### src/rtl/mul_unit.sv
// Iterative radix-2 shift-add multiplier for MUL/MULTU in EX.
// Optional HI/LO register file behind `MUL_HILO_EN.
module mul_unit #(
  parameter int WIDTH = 32,
  parameter int CNT_W = 6
) (
  input  logic             clk,
  input  logic             rst,
  input  logic             start,
  input  logic             is_signed,
  input  logic [WIDTH-1:0] a,
  input  logic [WIDTH-1:0] b,
`ifdef MUL_HILO_EN
  input  logic             hi_we,
  input  logic             lo_we,
  input  logic [WIDTH-1:0] hi_wdata,
  input  logic [WIDTH-1:0] lo_wdata,
  output logic [WIDTH-1:0] hi,
  output logic [WIDTH-1:0] lo,
`endif
  output logic             busy,
  output logic             done,
  output logic             stall_req,
  output logic [WIDTH-1:0] result_hi,
  output logic [WIDTH-1:0] result_lo
);

  typedef enum logic [1:0] {
    IDLE,
    RUN,
    DONE
  } state_e;

  state_e               state_q;
  logic [WIDTH-1:0]     mcand_q;
  logic [2*WIDTH-1:0]   acc_q;
  logic [2*WIDTH-1:0]   acc_d;
  logic [CNT_W-1:0]     cnt_q;
  logic                 neg_q;
  logic [WIDTH-1:0]     res_hi_q;
  logic [WIDTH-1:0]     res_lo_q;

  logic [WIDTH:0]       sum;
  logic [2*WIDTH:0]     acc_add;
  logic [2*WIDTH-1:0]   prod;
  logic [WIDTH-1:0]     abs_a;
  logic [WIDTH-1:0]     abs_b;
  logic                 last;
  logic                 run;

  assign run = (state_q == RUN);

  // Multiplier lives in the low half of acc and shifts out as product bits shift in
  always_comb begin
    abs_a   = (is_signed && a[WIDTH-1]) ? -a : a;
    abs_b   = (is_signed && b[WIDTH-1]) ? -b : b;
    sum     = {1'b0, acc_q[2*WIDTH-1:WIDTH]} + {1'b0, mcand_q};
    acc_add = acc_q[0] ? {sum, acc_q[WIDTH-1:0]}
                       : {1'b0, acc_q};
    acc_d   = acc_add[2*WIDTH:1];
    prod    = neg_q ? -acc_d : acc_d;
    last    = (cnt_q == CNT_W'(WIDTH-1));
  end

  always_ff @(posedge clk or posedge rst) begin
    if (rst) begin
      state_q  <= IDLE;
      mcand_q  <= '0;
      acc_q    <= '0;
      cnt_q    <= '0;
      neg_q    <= 1'b0;
      res_hi_q <= '0;
      res_lo_q <= '0;
    end else begin
      unique case (state_q)
        IDLE, DONE: begin
          if (start) begin
            mcand_q <= abs_a;
            acc_q   <= {{WIDTH{1'b0}}, abs_b};
            neg_q   <= is_signed & (a[WIDTH-1] ^ b[WIDTH-1]);
            cnt_q   <= '0;
            state_q <= RUN;
          end else begin
            state_q <= IDLE;
          end
        end
        RUN: begin
          acc_q <= acc_d;
          cnt_q <= cnt_q + CNT_W'(1);
          if (last) begin
            res_hi_q <= prod[2*WIDTH-1:WIDTH];
            res_lo_q <= prod[WIDTH-1:0];
            state_q  <= DONE;
          end
        end
        default: state_q <= IDLE;
      endcase
    end
  end

`ifdef MUL_HILO_EN
  logic [WIDTH-1:0] hi_q;
  logic [WIDTH-1:0] lo_q;

  // Explicit MTHI/MTLO beats the product load on the same edge
  always_ff @(posedge clk or posedge rst) begin
    if (rst) begin
      hi_q <= '0;
      lo_q <= '0;
    end else if (!run) begin
      if (hi_we) hi_q <= hi_wdata;
      if (lo_we) lo_q <= lo_wdata;
    end else if (last) begin
      hi_q <= hi_we ? hi_wdata : prod[2*WIDTH-1:WIDTH];
      lo_q <= lo_we ? lo_wdata : prod[WIDTH-1:0];
    end
  end

  assign hi = hi_q;
  assign lo = lo_q;
`endif

  assign busy      = run;
  assign done      = (state_q == DONE);
  assign stall_req = run | (start & ~run);
  assign result_hi = res_hi_q;
  assign result_lo = res_lo_q;

endmodule
### config.mk
export PLATFORM = ihp-sg13g2
export DESIGN_NAME = mul_unit
export DESIGN_NICKNAME = d
export VERILOG_FILES = /design/src/rtl/mul_unit.sv
export SDC_FILE = /design/constraint.sdc
export NUM_CORES = 1
export LEC_CHECK = 0
export BUFFER_PORTS_ARGS = -buffer_cell sg13g2_buf_2
export CAP_MARGIN = 0
export CELL_PAD_IN_SITES_DETAIL_PLACEMENT = 1
export CELL_PAD_IN_SITES_GLOBAL_PLACEMENT = 1
export CORE_MARGIN = 20
export CORE_UTILIZATION = 43
export CTS_CLUSTER_DIAMETER = 30
export CTS_CLUSTER_SIZE = 6
export DETAILED_ROUTE_END_ITERATION = 7
export GPL_ROUTABILITY_DRIVEN = 0
export GPL_TIMING_DRIVEN = 0
export PLACE_DENSITY_LB_ADDON = 0.05
export SLEW_MARGIN = 20
export SYNTH_ARGS = -nofsm -noshare
export SYNTH_HDL_FRONTEND = slang
export SYNTH_SLANG_ARGS = --single-unit
export TNS_END_PERCENT = 50
### constraint.sdc
create_clock -name clk -period 3.9 [get_ports clk]
set_input_delay 0.585 -clock clk [delete_from_list [all_inputs] [get_ports clk]]
set_output_delay 0.585 -clock clk [all_outputs]
set_load 0.005 [all_outputs]
==> out/summary.txt, run 1 <==
HP Start - result_hi[24]
reg2reg end - result_hi[31]
drt wl/cell - 34.09 microns
synth warn - 1
Most used DFF post-synth - dfrbpq_1
Die Y - 265.1 microns
Hold Vio Cnt, Final - 0
1st-iter DRT viols - 639
failing checks - max-fanout violations
WHS Path Cells - 2
dpl cells - 1,783
Metal4 Use GR - 0.1733%
P per Cell Area - 402.4 nW/um^2
Via density - 6.552
Worst EP required - 4.15 ns
static leakage - 1.461 uW
VDD IR max - 0.01855 V
clock tree from TritonCTS - built
Tightest Hold Check Type - reg -> reg
worst-path fanout max - 7
setup violators final - 0
Final ANT Viol Nets - 0
Synth area leader - dfrbpq_1
Total GRT Usage - 11.74%
clk sinks - 169
Avg Inst Size Synth - 14.03 sq um
Reg clk slew, reported paths - 0.03 ns
part of the cycle the worst path needs - 93.73%
core area - 49,250 sq um
1st-pass router iterations - 4
Skew-Pair Late Insertion Delay - 0.38 ns
layout cell share with drive strength beyond 1 - 12.86%
area post-placement - 23,700 sq um
# rows - 58
DR DRC count - 0
synth cell count leaders - nand2_1 (228), o21ai_1 (226), dfrbpq_1 (169)
Slew @ Worst Pin - 0.4976 ns
number of port buffers - 133
Cells after Synth - 1,552
crit path cell chain - buf_16, nor4_2, nand4_1, buf_4, nor4_2, nand2b_2, or3_1, nor4_2, nand4_1, nor4_2, and4_2, and4_2, nand4_1, buf_4, nor4_2, nand2_2, or4_1, nand4_1
post-DP HPWL - 50,070 microns
Vias - 12,130
minimum clock period - 3.656 ns
largest net degree at the start of global routing - 17
GR Overflow Total - 0
slowest cell on the critical path - nand4_1
Crit Path Class - reg -> reg
H-tree depth - 5
register area share after synthesis - 38.02%
CP Launch Type - flip-flop
antenna cell count - 0
Yosys cell types - 38
WL final - 63,100 microns
TritonCTS Buffers - 49
Synth Cell Area - 21,780 sq um
Worst Hold End - result_hi[24]
critical path launch point - acc_q[1]
grt Metal3 use - 19.16%
total I/O pin count - 135
Fin Setup TNS - 0 ns
Nets - 1,912
flop2flop setup slack - 0.24 ns
most frequent CP cell - nor4_2
status - finished, violations left
post-route cell area - 25,380 sq um
max_cap viols - 0
top-count cell post-synth - nand2_1
CP peak stage delay - 0.34 ns
Yosys reg bits - 169
max-fanout violation count - 1
syn nets - 1,620
Critical Path AT - 3.91 ns
Global Route Metal2 Usage - 28.58%
n_taps - 0
final slew viol count - 0
Peak Freq - 273.6 MHz
initial core utilization - 44.22%
Clock Path Buffers - 3
Setup Skew - 0.01068 ns
RSZ-0062 raised after global routing - false
first-pass GRT wire length - 93,590 microns
Slew Limit Headroom - 80.15%
Synth top area share - 38.02%
number of global-route vias before repair - 12,410
Layout area overhead - 16.55%
initial antenna violation count - 0
launch point of the worst reg-to-reg path - acc_q[1]
Final Power - 10,210 uW
CTS root buffer - buf_8
die area - 70,250 sq um
global routing's busiest layer - Metal2
CP Capture Type - flip-flop
FILL cells - 3,475
R2R cell count - 18
final cell count without fillers - 1,851
Die Span X - 265.1 microns
Synth area leaders - dfrbpq_1 (38%), o21ai_1 (9.4%), nand2_1 (7.6%), xnor2_1 (6.7%), xor2_1 (4.4%)
==> kinds of logic (layout without fill, tap and decap cells) <==
| family | count (synthesis) | in the layout | share of synthesized area [%] |
|---|---|---|---|
| DFF | 169 | 169 | 38.02 |
| and+or+nand+nor | 617 | 617 | 24.90 |
| muxes | 15 | 15 | 1.283 |
| AOI/OAI and AO/OA | 367 | 367 | 16.68 |
| buffers and inverters | 217 | 516 | 7.982 |
| xor gates and xnor gates | 167 | 167 | 11.13 |
==> layout by cell type (no fill, tap or decap), types with 26 or more instances in the layout <==
master | Yosys | routed
a21oi_1 | 41 | 41
a22oi_1 | 55 | 55
and2_1 | 29 | 29
buf_1 | 115 | 218
buf_2 | 6 | 142
buf_8 | 14 | 48
dfrbpq_1 | 169 | 169
inv_1 | 77 | 86
nand2_1 | 228 | 228
nand2b_1 | 33 | 33
nand3_1 | 29 | 29
nor2_1 | 100 | 100
nor3_1 | 51 | 51
o21ai_1 | 226 | 226
or2_1 | 26 | 26
xnor2_1 | 101 | 101
xor2_1 | 66 | 66
==> repair_timing <==
| action | in CTS | in global routing |
|---|---|---|
| endpoints found under the setup margin | 3 | 11 |
| resized for setup | 1 | 2 |
| hold buffers | 0 | 0 |
| pin swaps | 1 | 4 |
| setup buffers | 0 | 10 |
==> routing by layer <==
metal,part of all wire [%],vias up,wire length (microns)
Metal4,2.7,0,1716
Metal2,52,5889,32650
Metal5,0,-,0
Metal1,-,5987,-
Metal3,46,251,28730
==> how the worst max path moves through the flow <==
stage                         end  slack (ns)  cells after the start
floorplan                acc_q[0]        0.23                      1
global placement    result_hi[26]       -1.29                      2
detailed placement    mcand_q[31]       -0.50                     16
CTS                 result_hi[31]       0.009                     18
global route        result_hi[31]       0.003                     18
finish              result_hi[31]        0.24                     18
==> sequential cells by signal, indices dropped and copies added (netlist names) <==
signal     count
result_lo     32
neg_q          1
state_q        2
result_hi     32
acc_q         64
cnt_q          6
mcand_q       32
==> through the flow <==
step | worst slack, ns | hold WS, ns | util (%)
floorplan | 0.2339 | 0.2697 | -
CTS | 0.008580 | 0.2839 | 51.29
global placement | -1.291 | 0.2711 | 46.67
global route | 0.002679 | 0.2964 | 51.54
finish | 0.2445 | 0.2822 | 51.54
detailed placement | -0.4966 | 0.2764 | 48.11
==> cell type report <==
type / instances / area [sq um] / share of cell area, %
clock buffers: 49 / 1504 / 5.926
plain buffers: 139 / 1308 / 5.154
repair buffers: 241 / 2019 / 7.956
clock inverters: 9 / 48.99 / 0.1930
flip-flops and latches: 169 / 8279 / 32.62
inverters: 78 / 430.0 / 1.694
multi-input cells: 1166 / 11790 / 46.46
==> worst max-delay path: cells and delay by family (launching register included) <==
family | cells | cell delay [ns]
buffers and inverters | 3 | 0.35
DFF | 1 | 0.20
and+or+nand+nor | 15 | 2.96
==> power breakdown <==
part | internal [uW] | switching (uW)
clock network | 1220 | 631
registers | 3310 | 304
logic | 1880 | 2860
total | 6420 | 3800
(Power assumes the default switching activity.)
==> run 2: changes to the inputs <==
- CORE_UTILIZATION: 43 -> 41
==> run 2 against run 1 <==
The flow still finishes with violations (max-fanout violations). Cell count down 0.32%. Hold slack lost 0.0018 ns. Global-route usage shrank 0.68 points. Sequential share of layout area is 0.091 points higher. Non-clock buffer count is 6 lower. Via count shrank 2.1%. Worst setup slack lost 0.026 ns. Die area increased by 4.1%. Largest power group unchanged.
==> out/summary.txt, run 2 (synthesis gave the netlist of run 1 again) <==
status - finished, violations left
failing checks - max-fanout violations
reg2reg end - result_hi[31]
clk sinks - 169 (unchanged)
Slew Limit Headroom - 77.99% (-2.2 points)
slowest cell on the critical path - nor4_2
Slew @ Worst Pin - 0.5519 ns (+0.05427 ns)
switching pwr - 3779 uW (-0.48%)
initial core utilization - 41.76% (-2.5 points)
fin util - 48.54% (-3.0 points)
Worst EP required - 4.16 ns (about the same)
FILL cells - 3,721 (+7.1%)
CP Capture Type - flip-flop
TritonCTS Buffers - 49 (unchanged)
Peak Freq - 271.6 MHz (-0.71%)
layout cell share with drive strength beyond 1 - 12.63% (-0.23 points)
initial antenna violation count - 0 (unchanged)
Nets - 1,906 (-0.31%)
Clock Path Buffers - 3 (unchanged)
drt wl/cell - 33.27 microns (-2.4%)
Top reg by flops - acc_q
Hold Vio Cnt, Final - 0 (unchanged)
sequential share of power - 35.4% (about the same)
crit path cell chain - a21o_1, a221oi_1, o21ai_1, buf_2, a221oi_1, buf_2, buf_1, o21ai_1, buf_2, a21oi_1, a221oi_1, nor4_2, and4_2, and4_2, nand4_1, buf_4, nor4_2, nand2_2, or4_1, nand4_1
CP Launch Type - flip-flop
Int Power - 6395 uW (-0.32%)
1st-pass router iterations - 5 (+1)
total I/O pin count - 135 (unchanged)
P per Cell Area - 402.0 nW/um^2 (about the same)
setup violators final - 0 (unchanged)
Skew-Pair Late Insertion Delay - 0.38 ns (about the same)
final cell count without fillers - 1,845 (-0.32%)
critical path launch point - mcand_q[0]
WHS - 0.2805 ns (-0.001760 ns)
Total GRT Usage - 11.06% (-0.68 points)
HP Start - result_lo[30]
post-DP HPWL - 48,900 microns (-2.3%)
number of port buffers - 133 (unchanged)
Post-CTS Hold Fix Bufs - 0 (unchanged)
Tightest Hold Check Type - reg -> reg
clock power share - 18.2% (about the same)
max FFs per register - 64 (unchanged)
VDD IR max - 0.008841 V (-52%)
Worst Hold End - result_lo[30]
combinational power share - 46.4% (about the same)
number of global-route vias before repair - 12,440 (+0.26%)
WHS Path Cells - 2 (unchanged)
Critical Path AT - 3.94 ns (+0.03 ns)
first-pass GRT wire length - 92,610 microns (-1.0%)
Die Y - 270.5 microns (+2.0%)
Final ANT Viol Nets - 0 (unchanged)
die area - 73,150 sq um (+4.1%)
core area - 52,150 sq um (+5.9%)
Layout area overhead - 16.23%
clock tree from TritonCTS - built
DR DRC count - 0 (unchanged)
area of the multi-input gates - 11,770 sq um (-0.18%)
Via density - 6.436 (-1.8%)
FF/Latch Area - 8279 sq um (unchanged)
RSZ-0062 raised after global routing - false
WL final - 61,390 microns (-2.7%)
Sw Share - 37.14% (-0.040 points)
commonest cells after routing, fill and taps aside - nand2_1 (228), o21ai_1 (226), buf_1 (215)
GR Overflow Total - 0 (unchanged)
Reg clk slew, reported paths - 0.03 ns (about the same)
1st-iter DRT viols - 650 (+1.7%)
CP peak stage delay - 0.31 ns (-0.03 ns)
flop2flop setup slack - 0.22 ns (-0.03 ns)
final slew viol count - 0 (unchanged)
dpl cells - 1,782 (-0.056%)
# rows - 60 (+3.4%)
static leakage - 1.644 uW (+13%)
Setup Skew - 0.007693 ns (-0.002991 ns)
Crit Path Class - reg -> reg
worst-path fanout max - 8 (+1)
launch point of the worst reg-to-reg path - mcand_q[0]
Vias - 11,870 (-2.1%)
commonest non-fill, non-tap cell in the layout - nand2_1
antenna cell count - 0 (unchanged)
max_cap viols - 0 (unchanged)
CTS root buffer - buf_8
R2R cell count - 20 (+2)
Die Span X - 270.5 microns (+2.0%)
largest net degree at the start of global routing - 17 (unchanged)
H-tree depth - 5 (unchanged)
minimum clock period - 3.682 ns (+0.02604 ns)
part of the cycle the worst path needs - 94.40% (+0.67 points)
n_taps - 0 (unchanged)
max-fanout violation count - 1 (unchanged)
-- run 2: cell types whose count changed in the layout (fill, tap and decap cells not counted) --
| cell | delta |
|---|---|
| nor4_2 | -2 |
| nor4_1 | +2 |
| buf_2 | -3 |
| buf_1 | -3 |
-- run 2: through the flow --
stage          total power [uW]  instance area (sq um)  worst slack [ns]  setup TNS (ns)
2_1_floorplan              6818                  21780            0.2339               0
3_3_place_gp               8069                  22980            -1.233         -192.44
3_5_place_dp               8250                  23690           -0.1349         -0.1878
4_1_cts                   10140                  25240            0.1331               0
5_1_grt                   10800                  25310          0.008066               0
6_report                  10180                  25310            0.2184               0
-- run 2: how the worst max path moves through the flow --
stage                     slack (ns)  depth (start not counted)            end
final                           0.22                         20  result_hi[31]
after global routing           0.008                         16    mcand_q[31]
after CTS                       0.13                         18  result_hi[31]
after detailed placement       -0.13                         16    mcand_q[31]
after global placement         -1.23                          2  result_hi[26]
after floorplan                 0.23                          1       acc_q[0]
-- run 2: layout make-up --
class	count	area share (%)
clock inverter	9	0.1935
buffer	139	5.168
multi-input combinational	1166	46.51
timing repair buffer	235	7.784
sequential	169	32.71
inverter	78	1.699
clock buffer	49	5.942
-- run 2: what timing repair did --
action,in CTS,in global routing
endpoints found under the setup margin,0,7
setup buffers,0,5
resized for setup,0,1
-- run 2: per-layer routing --
layer   vias to the layer above  wire length [microns]  GRT usage, %
Metal5                        -                     28             0
Metal4                        8                   1400        0.2428
Metal3                      202                  27400         17.65
Metal2                     5683                  32560         27.38
Metal1                     5981                      -             -
-- run 2: power groups by stage --
stage	clock network [uW]	registers, uW	logic (uW)
2_1_floorplan	0	3570	3250
3_3_place_gp	0	3650	4420
3_5_place_dp	0	3630	4620
4_1_cts	1860	3610	4660
5_1_grt	1950	3660	5190
6_report	1850	3610	4720
-- run 2: critical path, delay by kind of cell (launching register included) --
family / cells / cell delay [ns]
flops: 1 / 0.21
simple gates: 8 / 1.56
buf+inv: 5 / 0.77
compound gates: 7 / 1.03
==> run 3: changes to the inputs <==
- clock period: 3.9 -> 4.6 ns (I/O delays scaled with it)
==> run 3 against run 2 <==
The run still ends with max-fanout violations unresolved. Sequential cell count is the same. Fmax down 3.9%. Sequential share of layout area rose by 0.092 points. Hold slack about the same. Critical path type unchanged. Highest routed layer unchanged.
==> out/summary.txt, run 3 (synthesis gave the netlist of run 1 again) <==
status - finished, violations left
failing checks - max-fanout violations
clk sinks - 169 (unchanged)
WL final - 61,280 microns (-0.17%)
antenna cell count - 0 (unchanged)
area of the multi-input gates - 11,760 sq um (about the same)
final slew viol count - 0 (unchanged)
first-pass GRT wire length - 92,610 microns (unchanged)
worst-path fanout max - 8 (unchanged)
postcts setup bufs - 0 (unchanged)
Crit Path Class - reg -> reg
Peak Freq - 261.1 MHz (-3.9%)
initial antenna violation count - 0 (unchanged)
VDD IR max - 0.007483 V (-15%)
Final ANT Viol Nets - 0 (unchanged)
Top reg by flops - acc_q
Via density - 6.457 (+0.32%)
static leakage - 1.648 uW (+0.25%)
WHS Path Cells - 2 (unchanged)
layout cell share with drive strength beyond 1 - 12.50% (-0.13 points)
Post-CTS Hold Fix Bufs - 0 (unchanged)
cell class contributing the biggest share of worst-path delay - simple AND/OR/NAND/NOR gates
Die Y - 270.5 microns (unchanged)
Skew-Pair Late Insertion Delay - 0.38 ns (about the same)
Clock Path Buffers - 3 (unchanged)
Die Span X - 270.5 microns (unchanged)
max_cap viols - 0 (unchanged)
max-fanout violation count - 1 (unchanged)
crit path cell chain - a21o_1, a221oi_1, o21ai_1, buf_2, a221oi_1, buf_2, buf_1, o21ai_1, buf_2, a21oi_1, a221oi_1, nor4_2, and4_2, and4_2, nand4_1, nor4_2, nand2_2, or4_1, nand4_1
CP peak stage delay - 0.31 ns (about the same)
n_taps - 0 (unchanged)
total I/O pin count - 135 (unchanged)
max FFs per register - 64 (unchanged)
Slew @ Worst Pin - 0.5792 ns (+0.02734 ns)
WHS - 0.2805 ns (+0.000002000 ns)
slowest cell on the critical path - nor4_2
fin util - 48.41% (-0.14 points)
Total GRT Usage - 11.06% (unchanged)
Worst EP required - 4.86 ns (+0.70 ns)
Layout area overhead - 15.90%
P per Cell Area - 340.6 nW/um^2 (-15%)
1st-pass router iterations - 5 (unchanged)
Slew Limit Headroom - 76.90% (-1.1 points)
GR Overflow Total - 0 (unchanged)
drt wl/cell - 33.30 microns (about the same)
die area - 73,150 sq um (unchanged)
Critical Path AT - 4.09 ns (+0.15 ns)
post-DP HPWL - 48,900 microns (unchanged)
Nets - 1,901 (-0.26%)
setup violators final - 0 (unchanged)
Hold Vio Cnt, Final - 0 (unchanged)
Final Power - 8597 uW (-16%)
FF/Latch Area - 8279 sq um (unchanged)
Buf+Inv Stages, Crit Path - 4 (-1)
CTS root buffer - buf_8
commonest cells after routing, fill and taps aside - nand2_1 (228), o21ai_1 (226), buf_1 (212)
initial core utilization - 41.76% (unchanged)
RSZ-0062 raised after global routing - false
clock tree from TritonCTS - built
DR DRC count - 0 (unchanged)
final cell count without fillers - 1,840 (-0.27%)
CP Capture Type - flip-flop
H-tree depth - 5 (unchanged)
part of the cycle the worst path needs - 83.24% (-11 points)
FILL cells - 3,724 (+0.081%)
R2R cell count - 19 (-5.0%)
Tightest Hold Check Type - reg -> reg
minimum clock period - 3.829 ns (+0.1477 ns)
number of port buffers - 133 (unchanged)
# rows - 60 (unchanged)
commonest non-fill, non-tap cell in the layout - nand2_1
CP Launch Type - flip-flop
1st-iter DRT viols - 620 (-4.6%)
largest net degree at the start of global routing - 17 (unchanged)
TritonCTS Buffers - 49 (unchanged)
dpl cells - 1,782 (unchanged)
Vias - 11,880 (+0.051%)
Setup Skew - 0.007564 ns (-0.0001290 ns)
Reg clk slew, reported paths - 0.03 ns (about the same)
CP Depth - 19 (-5.0%)
core area - 52,150 sq um (unchanged)
Resized Gates After CTS - 0 (unchanged)
number of global-route vias before repair - 12,440 (unchanged)
[run 3: cell types whose count changed in the layout (fill, tap and decap cells not counted), sizes merged]
cell,previous run,this run
buf,423,418
[run 3: layout make-up]
class                      instances  share of cell area [%]
buffer                           139                   5.183
clock buffer                      49                   5.959
clock inverter                     9                  0.1941
inverter                          78                   1.704
multi-input combinational       1166                   46.59
sequential                       169                   32.80
timing repair buffer             230                   7.569
[run 3: worst register-to-register path, delay by kind of cell, from the launching register on]
family	cells	stage delay, ns
and+or+nand+nor	8	1.80
AOI/OAI and AO/OA	7	1.04
DFF	1	0.21
buffers and inverters	4	0.65
[run 3: power breakdown]
part           switching [uW]  internal [uW]  total, uW
clock                     532           1040       1570
combinational            2410           1560       3970
sequential                248           2810       3060
[run 3: worst paths after layout]
| path | start | to | slack [ns] |
|---|---|---|---|
| min in group asynchronous | rst | result_hi[23] | 0.89 |
| max in group asynchronous | rst | result_lo[3] | 2.88 |
| worst min register to register | result_lo[30] | result_lo[30] | 0.28 |
| worst min-delay path | result_lo[30] | result_lo[30] | 0.28 |
| worst max-delay path | mcand_q[0] | result_hi[31] | 0.77 |
| worst max register to register | mcand_q[0] | result_hi[31] | 0.77 |
[run 3: per-layer routing]
metal   wire length, microns  GRT usage (%)
Metal2                 32350          27.38
Metal5                    16              0
Metal4                  1482         0.2428
Metal3                 27430          17.65
[run 3: per-stage QoR]
stage | cell area, sq um | worst slack (ns) | TNS [ns]
2_1_floorplan | 21780 | 0.8289 | 0
3_3_place_gp | 22980 | -0.6384 | -91.88
3_5_place_dp | 23690 | 0.4601 | 0
4_1_cts | 25240 | 0.8331 | 0
5_1_grt | 25240 | 0.5017 | 0
6_report | 25240 | 0.7708 | 0
